===== src/rtl/spi_reg_bridge_if.sv =====
// Bus bundle for spi_reg_bridge: the SPI pins on one side, the single-cycle
// register-bus strobe on the other.
//
// Handshake: the register bus has no ready. reg_en is a one-clk strobe that
// the register file must always accept. While reg_en=1, reg_addr and reg_wr are
// valid, and on writes reg_be and reg_d are valid too. For a read, reg_q must
// hold the addressed register on the clk after the strobe.
//
// The slave modport is the bridge. The master modport is the SPI host together
// with the register file.
interface spi_reg_bridge_if #(
  parameter int ADDR_WIDTH = 7
);
  logic                  spi_ss_n;
  logic                  spi_sclk;
  logic                  spi_mosi;
  logic                  spi_miso;
  logic [ADDR_WIDTH-1:0] reg_addr;
  logic                  reg_en;
  logic                  reg_wr;
  logic [1:0]            reg_be;
  logic [15:0]           reg_d;
  logic [15:0]           reg_q;

  modport slave (
    input  spi_ss_n, spi_sclk, spi_mosi, reg_q,
    output spi_miso, reg_addr, reg_en, reg_wr, reg_be, reg_d
  );

  modport master (
    output spi_ss_n, spi_sclk, spi_mosi, reg_q,
    input  spi_miso, reg_addr, reg_en, reg_wr, reg_be, reg_d
  );
endinterface


===== src/rtl/spi_reg_bridge.sv =====
// spi_reg_bridge: SPI mode-0 slave that turns host frames into 16-bit
// register-bus accesses. The SPI pins are oversampled on clk.
// Frame layout: a command byte {rw, addr}, then data bytes sent low byte first.
// Optional feature: define SPI_REG_BRIDGE_AUTOINC_EN to step reg_addr after
// every write strobe and before every read fetch except the first one.
// dbg_state exposes the FSM state.
module spi_reg_bridge #(
  parameter int ADDR_WIDTH  = 7,
  parameter int SYNC_STAGES = 2
) (
  input  logic             clk,
  input  logic             reset,
  spi_reg_bridge_if.slave  bus,
  output logic [2:0]       dbg_state
);
  typedef enum logic [2:0] {IDLE, CMD, WR_LO, WR_HI, RD_FETCH, RD_LO, RD_HI} state_e;

`ifdef SPI_REG_BRIDGE_AUTOINC_EN
  localparam logic [ADDR_WIDTH-1:0] ADDR_ONE = 1;
`endif

  logic [SYNC_STAGES-1:0] ss_sync_q, ss_sync_d;
  logic [SYNC_STAGES-1:0] sclk_sync_q, sclk_sync_d;
  logic [SYNC_STAGES-1:0] mosi_sync_q, mosi_sync_d;
  logic                   ss_prev_q, sclk_prev_q;
  state_e                 state_q, state_d;
  logic [2:0]             bit_cnt_q, bit_cnt_d;
  logic [6:0]             rx_q, rx_d;
  logic [15:0]            tx_q, tx_d;
  logic [ADDR_WIDTH-1:0]  addr_q, addr_d;
  logic                   reg_en_q, reg_en_d;
  logic                   reg_wr_q, reg_wr_d;
  logic [1:0]             reg_be_q, reg_be_d;
  logic [15:0]            reg_d_q, reg_d_d;

  logic       ss_cur, sclk_cur, mosi_cur;
  logic       ss_fall, ss_rise, sclk_rise, sclk_fall;
  logic [7:0] byte_in;
  logic       byte_done;

  // Shift each SPI pin into its synchronizer chain; the MSB is the synced value.
  always_comb begin
    ss_sync_d   = {ss_sync_q[SYNC_STAGES-2:0], bus.spi_ss_n};
    sclk_sync_d = {sclk_sync_q[SYNC_STAGES-2:0], bus.spi_sclk};
    mosi_sync_d = {mosi_sync_q[SYNC_STAGES-2:0], bus.spi_mosi};
  end

  assign ss_cur    = ss_sync_q[SYNC_STAGES-1];
  assign sclk_cur  = sclk_sync_q[SYNC_STAGES-1];
  assign mosi_cur  = mosi_sync_q[SYNC_STAGES-1];
  assign ss_fall   = ss_prev_q & ~ss_cur;
  assign ss_rise   = ~ss_prev_q & ss_cur;
  assign sclk_rise = sclk_cur & ~sclk_prev_q;
  assign sclk_fall = ~sclk_cur & sclk_prev_q;
  assign byte_in   = {rx_q, mosi_cur};
  assign byte_done = sclk_rise && (bit_cnt_q == 3'd7) && (state_q != IDLE);

  // FSM next state, serial shifting and register-bus strobe generation.
  always_comb begin
    state_d   = state_q;
    bit_cnt_d = bit_cnt_q;
    rx_d      = rx_q;
    tx_d      = tx_q;
    addr_d    = addr_q;
    reg_en_d  = 1'b0;
    reg_wr_d  = 1'b0;
    reg_be_d  = 2'b00;
    reg_d_d   = reg_d_q;

`ifdef SPI_REG_BRIDGE_AUTOINC_EN
    // Step the address on the clk after a write strobe.
    if (reg_en_q && reg_wr_q) addr_d = addr_q + ADDR_ONE;
`endif

    if (state_q != IDLE && sclk_rise) begin
      rx_d      = byte_in[6:0];
      bit_cnt_d = bit_cnt_q + 3'd1;
    end

    // The word's first bit is already on MISO right after the capture. So the
    // falling edge that closes the previous byte must not shift it away.
    if (sclk_fall && (state_q == RD_HI || (state_q == RD_LO && bit_cnt_q != 3'd0))) begin
      tx_d = {tx_q[14:0], 1'b0};
    end

    case (state_q)
      IDLE: begin
        bit_cnt_d = 3'd0;
        tx_d      = '0;
        if (ss_fall) state_d = CMD;
      end
      CMD: begin
        if (byte_done) begin
          addr_d = byte_in[ADDR_WIDTH-1:0];
          if (byte_in[7]) begin
            state_d  = RD_FETCH;
            reg_en_d = 1'b1;
          end else begin
            state_d = WR_LO;
          end
        end
      end
      WR_LO: begin
        if (byte_done) begin
          reg_d_d[7:0] = byte_in;
          state_d      = WR_HI;
        end
      end
      WR_HI: begin
        if (byte_done) begin
          reg_d_d[15:8] = byte_in;
          reg_en_d      = 1'b1;
          reg_wr_d      = 1'b1;
          reg_be_d      = 2'b11;
          state_d       = WR_LO;
        end
      end
      RD_FETCH: begin
        // First cycle: strobe on the bus. Second cycle: reg_q is valid.
        if (!reg_en_q) begin
          tx_d    = {reg_q_lo_first(bus.reg_q)};
          state_d = RD_LO;
        end
      end
      RD_LO: begin
        if (byte_done) state_d = RD_HI;
      end
      RD_HI: begin
        if (byte_done) begin
          reg_en_d = 1'b1;
          state_d  = RD_FETCH;
`ifdef SPI_REG_BRIDGE_AUTOINC_EN
          addr_d   = addr_q + ADDR_ONE;
`endif
        end
      end
      default: state_d = IDLE;
    endcase

    // End of frame: drop any partial byte. A completed low byte with no
    // high-byte bits becomes a low-byte-only write.
    if (state_q != IDLE && ss_rise) begin
      state_d   = IDLE;
      bit_cnt_d = 3'd0;
      tx_d      = '0;
      reg_en_d  = 1'b0;
      reg_wr_d  = 1'b0;
      reg_be_d  = 2'b00;
      if (state_q == WR_HI && bit_cnt_q == 3'd0) begin
        reg_en_d = 1'b1;
        reg_wr_d = 1'b1;
        reg_be_d = 2'b01;
      end
    end
  end

  // Put the low byte first so that MSB-first shifting sends q[7:0] before q[15:8].
  function automatic logic [15:0] reg_q_lo_first(input logic [15:0] q);
    return {q[7:0], q[15:8]};
  endfunction

  // State, shift and output registers. Synchronous reset.
  // The ss_n chain resets low, so the frame that reset interrupted cannot restart.
  always_ff @(posedge clk) begin
    if (reset) begin
      ss_sync_q   <= '0;
      sclk_sync_q <= '0;
      mosi_sync_q <= '0;
      ss_prev_q   <= 1'b0;
      sclk_prev_q <= 1'b0;
      state_q     <= IDLE;
      bit_cnt_q   <= 3'd0;
      rx_q        <= '0;
      tx_q        <= '0;
      addr_q      <= '0;
      reg_en_q    <= 1'b0;
      reg_wr_q    <= 1'b0;
      reg_be_q    <= 2'b00;
      reg_d_q     <= '0;
    end else begin
      ss_sync_q   <= ss_sync_d;
      sclk_sync_q <= sclk_sync_d;
      mosi_sync_q <= mosi_sync_d;
      ss_prev_q   <= ss_cur;
      sclk_prev_q <= sclk_cur;
      state_q     <= state_d;
      bit_cnt_q   <= bit_cnt_d;
      rx_q        <= rx_d;
      tx_q        <= tx_d;
      addr_q      <= addr_d;
      reg_en_q    <= reg_en_d;
      reg_wr_q    <= reg_wr_d;
      reg_be_q    <= reg_be_d;
      reg_d_q     <= reg_d_d;
    end
  end

  assign bus.spi_miso = tx_q[15];
  assign bus.reg_addr = addr_q;
  assign bus.reg_en   = reg_en_q;
  assign bus.reg_wr   = reg_wr_q;
  assign bus.reg_be   = reg_be_q;
  assign bus.reg_d    = reg_d_q;
  assign dbg_state    = state_q;
endmodule


===== src/flat_wrapper.sv =====
// flat-port wrapper written by rule: the top's interface ports become plain ports
module spi_reg_bridge_flat 
#(
  parameter int ADDR_WIDTH  = 7,
  parameter int SYNC_STAGES = 2
)
  (clk, reset, dbg_state, bus_spi_ss_n, bus_spi_sclk, bus_spi_mosi, bus_reg_q, bus_spi_miso, bus_reg_addr, bus_reg_en, bus_reg_wr, bus_reg_be, bus_reg_d);
  spi_reg_bridge_if #(.ADDR_WIDTH(ADDR_WIDTH)) bus_i ();
  input  logic clk;
  input  logic reset;
  output logic [2:0] dbg_state;
  input wire logic [$bits(bus_i.spi_ss_n)-1:0] bus_spi_ss_n;
  input wire logic [$bits(bus_i.spi_sclk)-1:0] bus_spi_sclk;
  input wire logic [$bits(bus_i.spi_mosi)-1:0] bus_spi_mosi;
  input wire logic [$bits(bus_i.reg_q)-1:0] bus_reg_q;
  output wire logic [$bits(bus_i.spi_miso)-1:0] bus_spi_miso;
  output wire logic [$bits(bus_i.reg_addr)-1:0] bus_reg_addr;
  output wire logic [$bits(bus_i.reg_en)-1:0] bus_reg_en;
  output wire logic [$bits(bus_i.reg_wr)-1:0] bus_reg_wr;
  output wire logic [$bits(bus_i.reg_be)-1:0] bus_reg_be;
  output wire logic [$bits(bus_i.reg_d)-1:0] bus_reg_d;
  assign bus_i.spi_ss_n = bus_spi_ss_n;
  assign bus_i.spi_sclk = bus_spi_sclk;
  assign bus_i.spi_mosi = bus_spi_mosi;
  assign bus_i.reg_q = bus_reg_q;
  assign bus_spi_miso = bus_i.spi_miso;
  assign bus_reg_addr = bus_i.reg_addr;
  assign bus_reg_en = bus_i.reg_en;
  assign bus_reg_wr = bus_i.reg_wr;
  assign bus_reg_be = bus_i.reg_be;
  assign bus_reg_d = bus_i.reg_d;
  spi_reg_bridge #(.ADDR_WIDTH(ADDR_WIDTH), .SYNC_STAGES(SYNC_STAGES)) u_core (.clk(clk), .reset(reset), .bus(bus_i), .dbg_state(dbg_state));
endmodule

===== config.mk =====
export PLATFORM = asap7
export DESIGN_NAME = spi_reg_bridge_flat
export DESIGN_NICKNAME = d
export VERILOG_FILES = /design/src/rtl/spi_reg_bridge_if.sv /design/src/rtl/spi_reg_bridge.sv /design/src/flat_wrapper.sv
export SDC_FILE = /design/constraint.sdc
export NUM_CORES = 1
export LEC_CHECK = 0
export BUFFER_PORTS_ARGS = -buffer_cell BUFx2_ASAP7_75t_R
export CORE_UTILIZATION = 55
export CORNER = TC
export CTS_CLUSTER_SIZE = 28
export DETAILED_ROUTE_END_ITERATION = 7
export PLACE_DENSITY_LB_ADDON = 0.05
export SLEW_MARGIN = 5
export SYNTH_ARGS = -nofsm -noshare
export SYNTH_HDL_FRONTEND = slang
export SYNTH_SLANG_ARGS = --single-unit

===== constraint.sdc =====
# times in ps, capacitances in fF
create_clock -name clk -period 310 [get_ports clk]
set_input_delay 15.5 -clock clk [delete_from_list [all_inputs] [get_ports clk]]
set_output_delay 15.5 -clock clk [all_outputs]
set_load 2 [all_outputs]

==> results of run 1 <==
-- synth_stat cells (5+ instances only) --
| cell type | count |
|---|---|
| NAND2x1 | 56 |
| AND2x2 | 7 |
| BUFx3 | 5 |
| OA21x2 | 11 |
| OR3x1 | 5 |
| AND3x1 | 11 |
| AO32x1 | 14 |
| NOR2x1 | 10 |
| OA211x2 | 31 |
| BUFx2 | 13 |
| INVx1 | 43 |
| DFFHQNx1 | 63 |
-- layout make-up --
type	count	area [sq um]	area share [%]
clock buffers	13	1.21	2.47
inverters	44	1.94	3.96
flip-flops and latches	63	18.4	37.5
multi-input cells	170	17.1	34.9
repair buffers	114	8.47	17.3
clock inverters	2	0.146	0.298
well taps	60	1.75	3.57
-- per-layer routing --
metal  vias to the layer above  share of wire, %  track usage [%]  routed length, microns
M7                           -                 0                0                       0
M6                           0                 0                0                       0
M5                           0               3.7             3.61                      27
M4                          31               8.8             2.81                      65
M3                         191                47             15.7                     344
M2                        1535                41             18.8                     300
M1                        1204                 -                -                       -
-- repair_timing --
item                                   in CTS  in global routing
gates resized for setup                     0                  0
hold buffers                               39                 13
endpoints found under the hold margin      24                 13
-- worst min-delay path: cells and delay by family --
family | cells | cell delay, ps
buffers and inverters | 3 | 48
AOI/OAI and AO/OA | 1 | 20
-- sequential cells by signal, summed over array words and instances, names as in the netlist --
name / flops
u_core.ss_sync_q: 2
u_core.sclk_sync_q: 2
u_core.bus.reg_en: 1
u_core.dbg_state: 3
u_core.sclk_prev_q: 1
u_core.rx_q: 7
u_core.bus.reg_addr: 7
u_core.bit_cnt_q: 3
u_core.bus.reg_d: 16
u_core.bus.reg_be: 2
u_core.mosi_sync_q: 2
u_core.tx_q: 16
u_core.ss_prev_q: 1
-- final timing paths --
kind / end / cells past startpoint / slack [ps]
max: u_core.tx_q[1] / 6 / 21
min: u_core.tx_q[7] / 4 / 6
max reg2reg: u_core.tx_q[1] / 6 / 21
min reg2reg: u_core.sclk_sync_q[1] / 1 / 48
-- power by group through the flow --
stage	sequential, mW	clock, mW	combinational, mW
2_1_floorplan	0.267	0	0.0730
3_3_place_gp	0.265	0	0.0910
3_5_place_dp	0.265	0	0.0910
4_1_cts	0.255	0.147	0.0996
5_1_grt	0.255	0.155	0.108
6_report	0.255	0.146	0.103
-- logic make-up (layout without fill, tap and decap cells) --
kind of cell / after synthesis / count (layout) / share of synthesized area, %
xor+xnor: 2 / 2 / 0.821
compound gates: 68 / 68 / 19.9
flops: 63 / 63 / 47.0
buf+inv: 64 / 173 / 9.18
simple gates: 100 / 100 / 23.1
==> metrics.md, run 1 <==
| Metric | Value |
|---|---|
| Final setup TNS | `0 ps` |
| Final non-filler cell total | `466` |
| Global placement routability congestion | `0.540` |
| Area leader, netlist | `DFFHQNx1` |
| CORE AREA | `67.8 sq um` |
| Peak Freq | `3460 MHz` |
| Placement Setup Slack | `30.8 ps` |
| Area Growth Syn to Fin | `25.4%` |
| Pre-Repair DR Iteration Count | `4` |
| IO Count | `52` |
| First-pass GRT wire length | `1.19 mm` |
| Worst-path maximum fanout | `15` |
| Cell area after synthesis | `39.1 sq um` |
| Crit path DAT | `345 ps` |
| CP endpoint kind | `register` |
| Worst Path Required | `367 ps` |
| CTS tree | `done` |
| Post-CTS Setup Bufs | `0` |
| Die height | `10.4 microns` |
| Final hold slack | `5.79 ps` |
| Placed Cells | `399` |
| Library cells used by synthesis | `29` |
| Design area | `49.0 sq um` |
| Final setup viols | `0` |
| Slew headroom | `69.8%` |
| Final Skew | `5.85 ps` |
| Commonest non-fill, non-tap cell in the layout | `BUFx2` |
| Worst setup path start | `u_core.dbg_state[0]` |
| Top cell type's share of synthesized area | `47.0%` |
| Net Sw Power | `0.146 mW` |
| Input/output buffers | `51` |
| Antenna-violating nets left | `0` |
| # rows | `30` |
| Die Footprint | `109 sq um` |
| Slew Viols, Final | `0` |
| Synth warn | `1` |
| Crit-path leading delay family | `simple AND/OR/NAND/NOR gates` |
| Setup Crit Path Kind | `reg -> reg` |
| Clock network power share | `29.0%` |
| Syn Area/Cell | `0.132 sq um` |
| Inserted Diodes | `0` |
| Pwr per Cell Area | `10300 nW/um^2` |
| Crit-path slowest cell | `DFFHQNx1` |
| Share of cells above drive strength 1 | `45.3%` |
| Buf/Inv on CP | `1` |
| Post-route worst setup slack | `21.2 ps` |
| Gr ovfl total | `0` |
| Drt initial violations | `58` |
| Dpl hpwl | `484 microns` |
| Min Tclk post-route | `289 ps` |
| Vias in the first global route | `2756` |
| WL final | `737 microns` |
| Status | `finished clean` |
| CTS root buf | `BUFx2` |
| Sequential area share after synthesis | `47.0%` |
| Buffers from clock root to sink, at most | `2` |
| Design Power | `0.504 mW` |
| Later-pin clock latency in the skew report | `61 ps` |
| Finished Core Util | `72.3%` |
| Via count | `2961` |
| Fillers | `363` |
| GRT Total Usage | `8.35%` |
| Nets | `423` |
| Clk sinks | `63` |
| Vias per inst | `6.35` |
| Max cap viols | `0` |
| Number of CTS-inserted buffers | `9` |
| Largest cells by area after synthesis | `DFFHQNx1, NAND2x1, OA211x2, INVx1, AO32x1` |
| Internal | `0.358 mW` |
| RR Startpoint | `u_core.dbg_state[0]` |
| Post-synthesis register bit count | `63` |
| Top_reg_cell synth | `DFFHQNx1` |
| Asr flop ratio synth | `0%` |
| Placed instance area | `43.9 sq um` |
| Hold violation count in the final report | `0` |
| Reg power frac | `50.5%` |
| H-tree depth | `3` |
| DRC | `0` |
| Post-synth net total | `318` |
| DR WL/cell | `1.58 microns` |
| Max stage delay on crit path | `59 ps` |
| Worst-margin pin slew | `96.6 ps` |
| Peak VDD IR | `2.60 mV` |
| HP Start | `bus_reg_q[15]` |
| Initial Utilization | `57.6%` |
| Static Leak | `47.1 nW` |
| Final period util | `93.2%` |
| Sw frac | `29.0%` |
| CP startpoint kind | `register` |
| Cells after synthesis | `297` |
| Critical Path, Cell by Cell | `BUFx3 > NAND3x1 > AND3x1 > NOR3x1 > AND2x2 > AO221x1` |
| Logic pwr share | `20.5%` |
| Unrepaired setup endpoints after global routing | `false` |
| Die X | `10.4 microns` |
| Most frequent cells in the layout | `BUFx2, DFFHQNx1, NAND2x1` |
| Largest net degree at the start of global routing | `34` |
| Min-Delay Path Class | `in -> reg` |
| CTS clk-pin slew, worst paths | `32 ps` |
No activity file was read; power rests on OpenSTA's default activity.
==> inputs of run 2 (changes only) <==
BUFFER_PORTS_ARGS = unset   (was -buffer_cell BUFx2_ASAP7_75t_R)
DONT_BUFFER_PORTS = 1   (was unset)
==> run 2 against run 1 <==
Effect of this change: setup slack worse by 8.4 ps; clock skew shrank 0.47 ps; critical endpoint is now u_core.tx_q[3]; largest power group unchanged; global-route usage increased by 0.11 points; hold slack worse by 1.0 ps; combinational power shrank 4%; critical path type unchanged; register-to-register slack got worse by 8 ps.
==> metrics.md, run 2 (same netlist as run 1, synthesis figures left out) <==
| Metric | Value |
|---|---|
| Inserted Diodes | `0` |
| Reg2reg setup slack | `13 ps` |
| Worst Reg-to-Reg Cells | `7` |
| WL final | `739 microns` |
| # rows | `30` |
| Static Leak | `44.5 nW` |
| Worst-path maximum fanout | `15` |
| CTS clk-pin slew, worst paths | `30 ps` |
| Min Tclk post-route | `297 ps` |
| Routed length on M2 | `308 microns` |
| Input/output buffers | `0` |
| CTS resizes | `0` |
| Gr ovfl total | `0` |
| Nets | `392` |
| GRT Total Usage | `8.46%` |
| Die Footprint | `109 sq um` |
| First-pass GRT wire length | `1.18 mm` |
| DRC | `0` |
| CTS tree | `done` |
| Die X | `10.4 microns` |
| Final period util | `95.9%` |
| Commonest non-fill, non-tap cell in the layout | `BUFx2` |
| Number of CTS-inserted buffers | `9` |
| Reg-to-Reg End | `u_core.tx_q[3]` |
| CORE AREA | `67.8 sq um` |
| Final setup viols | `0` |
| Status | `finished clean` |
| Pre-Repair DR Iteration Count | `3` |
| Design Power | `0.519 mW` |
| Worst-margin pin slew | `189 ps` |
| Cts hold-fix bufs | `64` |
| Routed M3 length | `344 microns` |
| Antenna-violating nets left | `0` |
| Global Route M4 Usage | `3.33%` |
| GR peak layer | `M2` |
| Min-Delay Path Class | `in -> reg` |
| Critical Path, Cell by Cell | `BUFx3 > NAND3x1 > AND3x1 > NOR2x1 > AND2x2 > AO32x1 > BUFx2` |
| Dpl hpwl | `466 microns` |
| Peak Freq | `3360 MHz` |
| Final setup TNS | `0 ps` |
| Routing usage on M2 | `18.9%` |
| Buffers from clock root to sink, at most | `2` |
| Initial Utilization | `57.6%` |
| Pwr per Cell Area | `11100 nW/um^2` |
| Hold Path End | `u_core.tx_q[2]` |
| CTS root buf | `BUFx2` |
| Vias per inst | `6.42` |
| Setup Crit Path Kind | `reg -> reg` |
| Final Skew | `5.38 ps` |
| Final non-filler cell total | `436` |
| H-tree depth | `3` |
| Most frequent cells in the layout | `BUFx2, DFFHQNx1, NAND2x1` |
| Slew Viols, Final | `0` |
| Area Growth Syn to Fin | `20.2%` |
| Max cap viols | `0` |
| M3 GRT Util | `16.1%` |
| RR Startpoint | `u_core.dbg_state[1]` |
| Peak VDD IR | `2.53 mV` |
| Post-CTS Setup Bufs | `0` |
| Clk sinks | `63` |
| Placed Cells | `347` |
| HP Start | `bus_reg_q[10]` |
| Max stage delay on crit path | `57 ps` |
| Global placement routability congestion | `0.532` |
| Hold violation count in the final report | `0` |
| CP startpoint kind | `register` |
| Drt initial violations | `76` |
| Share of cells above drive strength 1 | `41.0%` |
| Later-pin clock latency in the skew report | `62 ps` |
| M4 routed WL | `58 microns` |
| Crit-path slowest cell | `DFFHQNx1` |
| Die height | `10.4 microns` |
| CP endpoint kind | `register` |
| Worst Path Required | `369 ps` |
| Worst Hold Depth | `4` |
| IO Count | `52` |
| Via count | `2801` |
| Crit path DAT | `356 ps` |
| Largest net degree at the start of global routing | `35` |
| Unrepaired setup endpoints after global routing | `false` |
| DR WL/cell | `1.69 microns` |
| Vias in the first global route | `2598` |
| Slew headroom | `40.9%` |
run 2: cell count changes in the layout (fill, tap and decap cells not counted):
cell / delta
INVx3: -1
BUFx4f: -2
BUFx2: -28
BUFx10: +2
BUFx3: -1
run 2: per-stage QoR:
stage	worst slack (ps)	utilization, %	hold WS [ps]	area, sq um
after global routing	6.66	69.3	0.0484	47.0
after detailed placement	29.3	59.1	12.2	40.1
after CTS	16.8	68.3	0.0481	46.3
after floorplan	17.8	-	21.5	39.1
after global placement	33.3	59.1	11.9	40.1
final	12.8	69.3	4.75	47.0
run 2: worst max path at each step:
stage / start / end / slack, ps
after floorplan: u_core.dbg_state[0] / u_core.bus.reg_d[6] / 18
after global placement: u_core.dbg_state[1] / u_core.bus.reg_addr[4] / 33
after detailed placement: u_core.dbg_state[2] / u_core.bus.reg_d[11] / 29
after CTS: u_core.dbg_state[0] / u_core.tx_q[5] / 17
after global routing: u_core.dbg_state[0] / u_core.tx_q[5] / 7
final: u_core.dbg_state[1] / u_core.tx_q[3] / 13
run 2: where the power goes:
group          switching [mW]  internal [mW]  total (mW)
Combinational          0.0576         0.0416      0.0992
Clock                  0.0831         0.0825       0.166
Sequential            0.00421          0.250       0.255
Total                   0.145          0.374       0.519
run 2: per-layer routing:
layer  vias up  part of all wire, %
M7           -                    0
M6           0                    0
M5           0                  3.7
M4          36                  7.8
M3         151                   47
M2        1471                   42
M1        1143                    -
run 2: area by class of cell:
type | instances | area (sq um)
inverters | 44 | 1.94
well taps | 60 | 1.75
repair buffers | 83 | 6.20
flip-flops and latches | 63 | 18.4
clock inverters | 1 | 0.0729
multi-input cells | 170 | 17.1
fillers | 355 | 20.8
clock buffers | 15 | 1.53
run 2: worst max-delay path: cells and delay by family, from the launching register on:
family | cells | cell delay (ps)
buf+inv | 2 | 52
flops | 1 | 57
simple gates | 4 | 143
compound gates | 1 | 39
==> inputs of run 3 (changes only) <==
CTS_BUF_LIST = BUFx4_ASAP7_75t_R   (was unset)
==> run 3 against run 2 <==
Effect of this change: combinational power fell by 2.4%; largest power group unchanged; global-route usage fell by 0.098 points; design area fell by 2.4%; critical endpoint is now u_core.tx_q[10]; non-clock buffer count fell by 13; highest routed layer unchanged.
==> metrics.md, run 3 (same netlist as run 1, synthesis figures left out) <==
| Metric | Value |
|---|---|
| Min-Delay Path Class | `in -> reg` |
| Largest net degree at the start of global routing | `35` |
| Inserted Diodes | `0` |
| Buffers from clock root to sink, at most | `2` |
| Global placement routability congestion | `0.532` |
| Die height | `10.4 microns` |
| Later-pin clock latency in the skew report | `61 ps` |
| Area Growth Syn to Fin | `17.4%` |
| Routed M3 length | `335 microns` |
| CP Capture Point | `u_core.tx_q[10]` |
| Reg power frac | `50.6%` |
| Hold violation count in the final report | `0` |
| Commonest non-fill, non-tap cell in the layout | `DFFHQNx1` |
| Slew Viols, Final | `0` |
| Vias in the first global route | `2550` |
| Status | `finished clean` |
| Vias per inst | `6.57` |
| Die Footprint | `109 sq um` |
| Nets | `379` |
| Reg-to-Reg End | `u_core.tx_q[10]` |
| RR Startpoint | `u_core.dbg_state[0]` |
| Unrepaired setup endpoints after global routing | `false` |
| Final period util | `95.8%` |
| GRT Total Usage | `8.36%` |
| Net Sw Power | `0.146 mW` |
| Cts hold-fix bufs | `60` |
| CTS clk-pin slew, worst paths | `21 ps` |
| Number of CTS-inserted buffers | `9` |
| Clk sinks | `63` |
| Crit path DAT | `354 ps` |
| IO Count | `52` |
| CTS resizes | `0` |
| Antenna-violating nets left | `0` |
| Input/output buffers | `0` |
| Final hold slack | `3.95 ps` |
| H-tree depth | `3` |
| Via count | `2779` |
| Peak Freq | `3370 MHz` |
| Worst-margin pin slew | `189 ps` |
| Post-CTS Setup Bufs | `0` |
| M4 routed WL | `62 microns` |
| CORE AREA | `67.8 sq um` |
| DRC | `0` |
| Max cap viols | `0` |
| Clock network power share | `30.2%` |
| Share of cells above drive strength 1 | `38.8%` |
| DR WL/cell | `1.72 microns` |
| # rows | `30` |
| Pre-Repair DR Iteration Count | `4` |
| First-pass GRT wire length | `1.17 mm` |
| Worst Reg-to-Reg Cells | `7` |
| Sw frac | `29.0%` |
| Worst Path Required | `367 ps` |
| Drt initial violations | `101` |
| CP startpoint kind | `register` |
| Routed length on M2 | `302 microns` |
| Reg2reg setup slack | `13 ps` |
| Final setup TNS | `0 ps` |
| WL final | `728 microns` |
| Logic pwr share | `19.2%` |
| Gr ovfl total | `0` |
| CP endpoint kind | `register` |
| Initial Utilization | `57.6%` |
| Most frequent cells in the layout | `DFFHQNx1, BUFx2, NAND2x1` |
| Pwr per Cell Area | `11000 nW/um^2` |
| Min Tclk post-route | `297 ps` |
| Slew headroom | `41.0%` |
| Worst setup path start | `u_core.dbg_state[0]` |
| Internal | `0.358 mW` |
| Final setup viols | `0` |
| Die X | `10.4 microns` |
| Worst-path maximum fanout | `15` |
| CTS tree | `done` |
| Static Leak | `43.3 nW` |
| CTS root buf | `BUFx4` |
| Dpl hpwl | `466 microns` |
| Peak VDD IR | `2.46 mV` |
| Final Skew | `3.81 ps` |
| Setup Crit Path Kind | `reg -> reg` |
[run 3: changes by cell type in the layout (fill, tap and decap cells not counted), sizes merged]
cell / delta
INV: +4
BUF: -17
[run 3: how the worst min path moves through the flow]
stage | start | endpoint | depth (start not counted)
6_report | reset | u_core.ss_prev_q | 4
5_1_grt | bus_spi_ss_n | u_core.ss_sync_q[0] | 4
4_1_cts | reset | u_core.ss_prev_q | 4
3_5_place_dp | reset | u_core.mosi_sync_q[1] | 1
3_3_place_gp | reset | u_core.ss_sync_q[1] | 1
2_1_floorplan | bus_spi_mosi | u_core.mosi_sync_q[0] | 1
[run 3: cell type report]
type	instances	area (sq um)
fillers	363	21.9
flip-flops and latches	63	18.4
multi-input cells	170	17.1
repair buffers	70	5.25
inverters	44	1.94
well taps	60	1.75
clock buffers	11	1.12
clock inverters	5	0.306
[run 3: metal layers]
metal / GRT usage (%) / up-vias / share of wire (%)
M3: 15.7 / 147 / 46
M5: 2.96 / 0 / 3.8
M2: 18.9 / 1479 / 41
M4: 3.36 / 36 / 8.5
M6: 0 / 0 / 0
M1: - / 1117 / -
M7: 0 / - / 0
[run 3: power groups by stage]
stage               Sequential [mW]  Combinational (mW)  Clock [mW]
global placement              0.265              0.0856           0
detailed placement            0.265              0.0853           0
finish                        0.255              0.0968       0.153
global route                  0.256               0.101       0.160
floorplan                     0.267              0.0730           0
CTS                           0.255              0.0958       0.153
[run 3: critical path, stage by stage, from the launching register on]
cell and delay (ps):
DFFHQNx1 54, BUFx3 34, NAND3x1 36, AND3x1 38
NOR2x1 25, AND2x2 43, AO32x1 39, BUFx2 20
[run 3: metrics by stage]
stage          util, %  power (mW)  area (sq um)  setup WS, ps  cells
4_1_cts           67.6       0.505          45.9          19.4    423
2_1_floorplan        -       0.340          39.1          17.8    297
6_report          67.6       0.505          45.9          13.1    423
3_5_place_dp      59.1       0.351          40.1          29.3    347
5_1_grt           67.6       0.517          45.9          6.86    423
3_3_place_gp      59.1       0.351          40.1          33.3    347
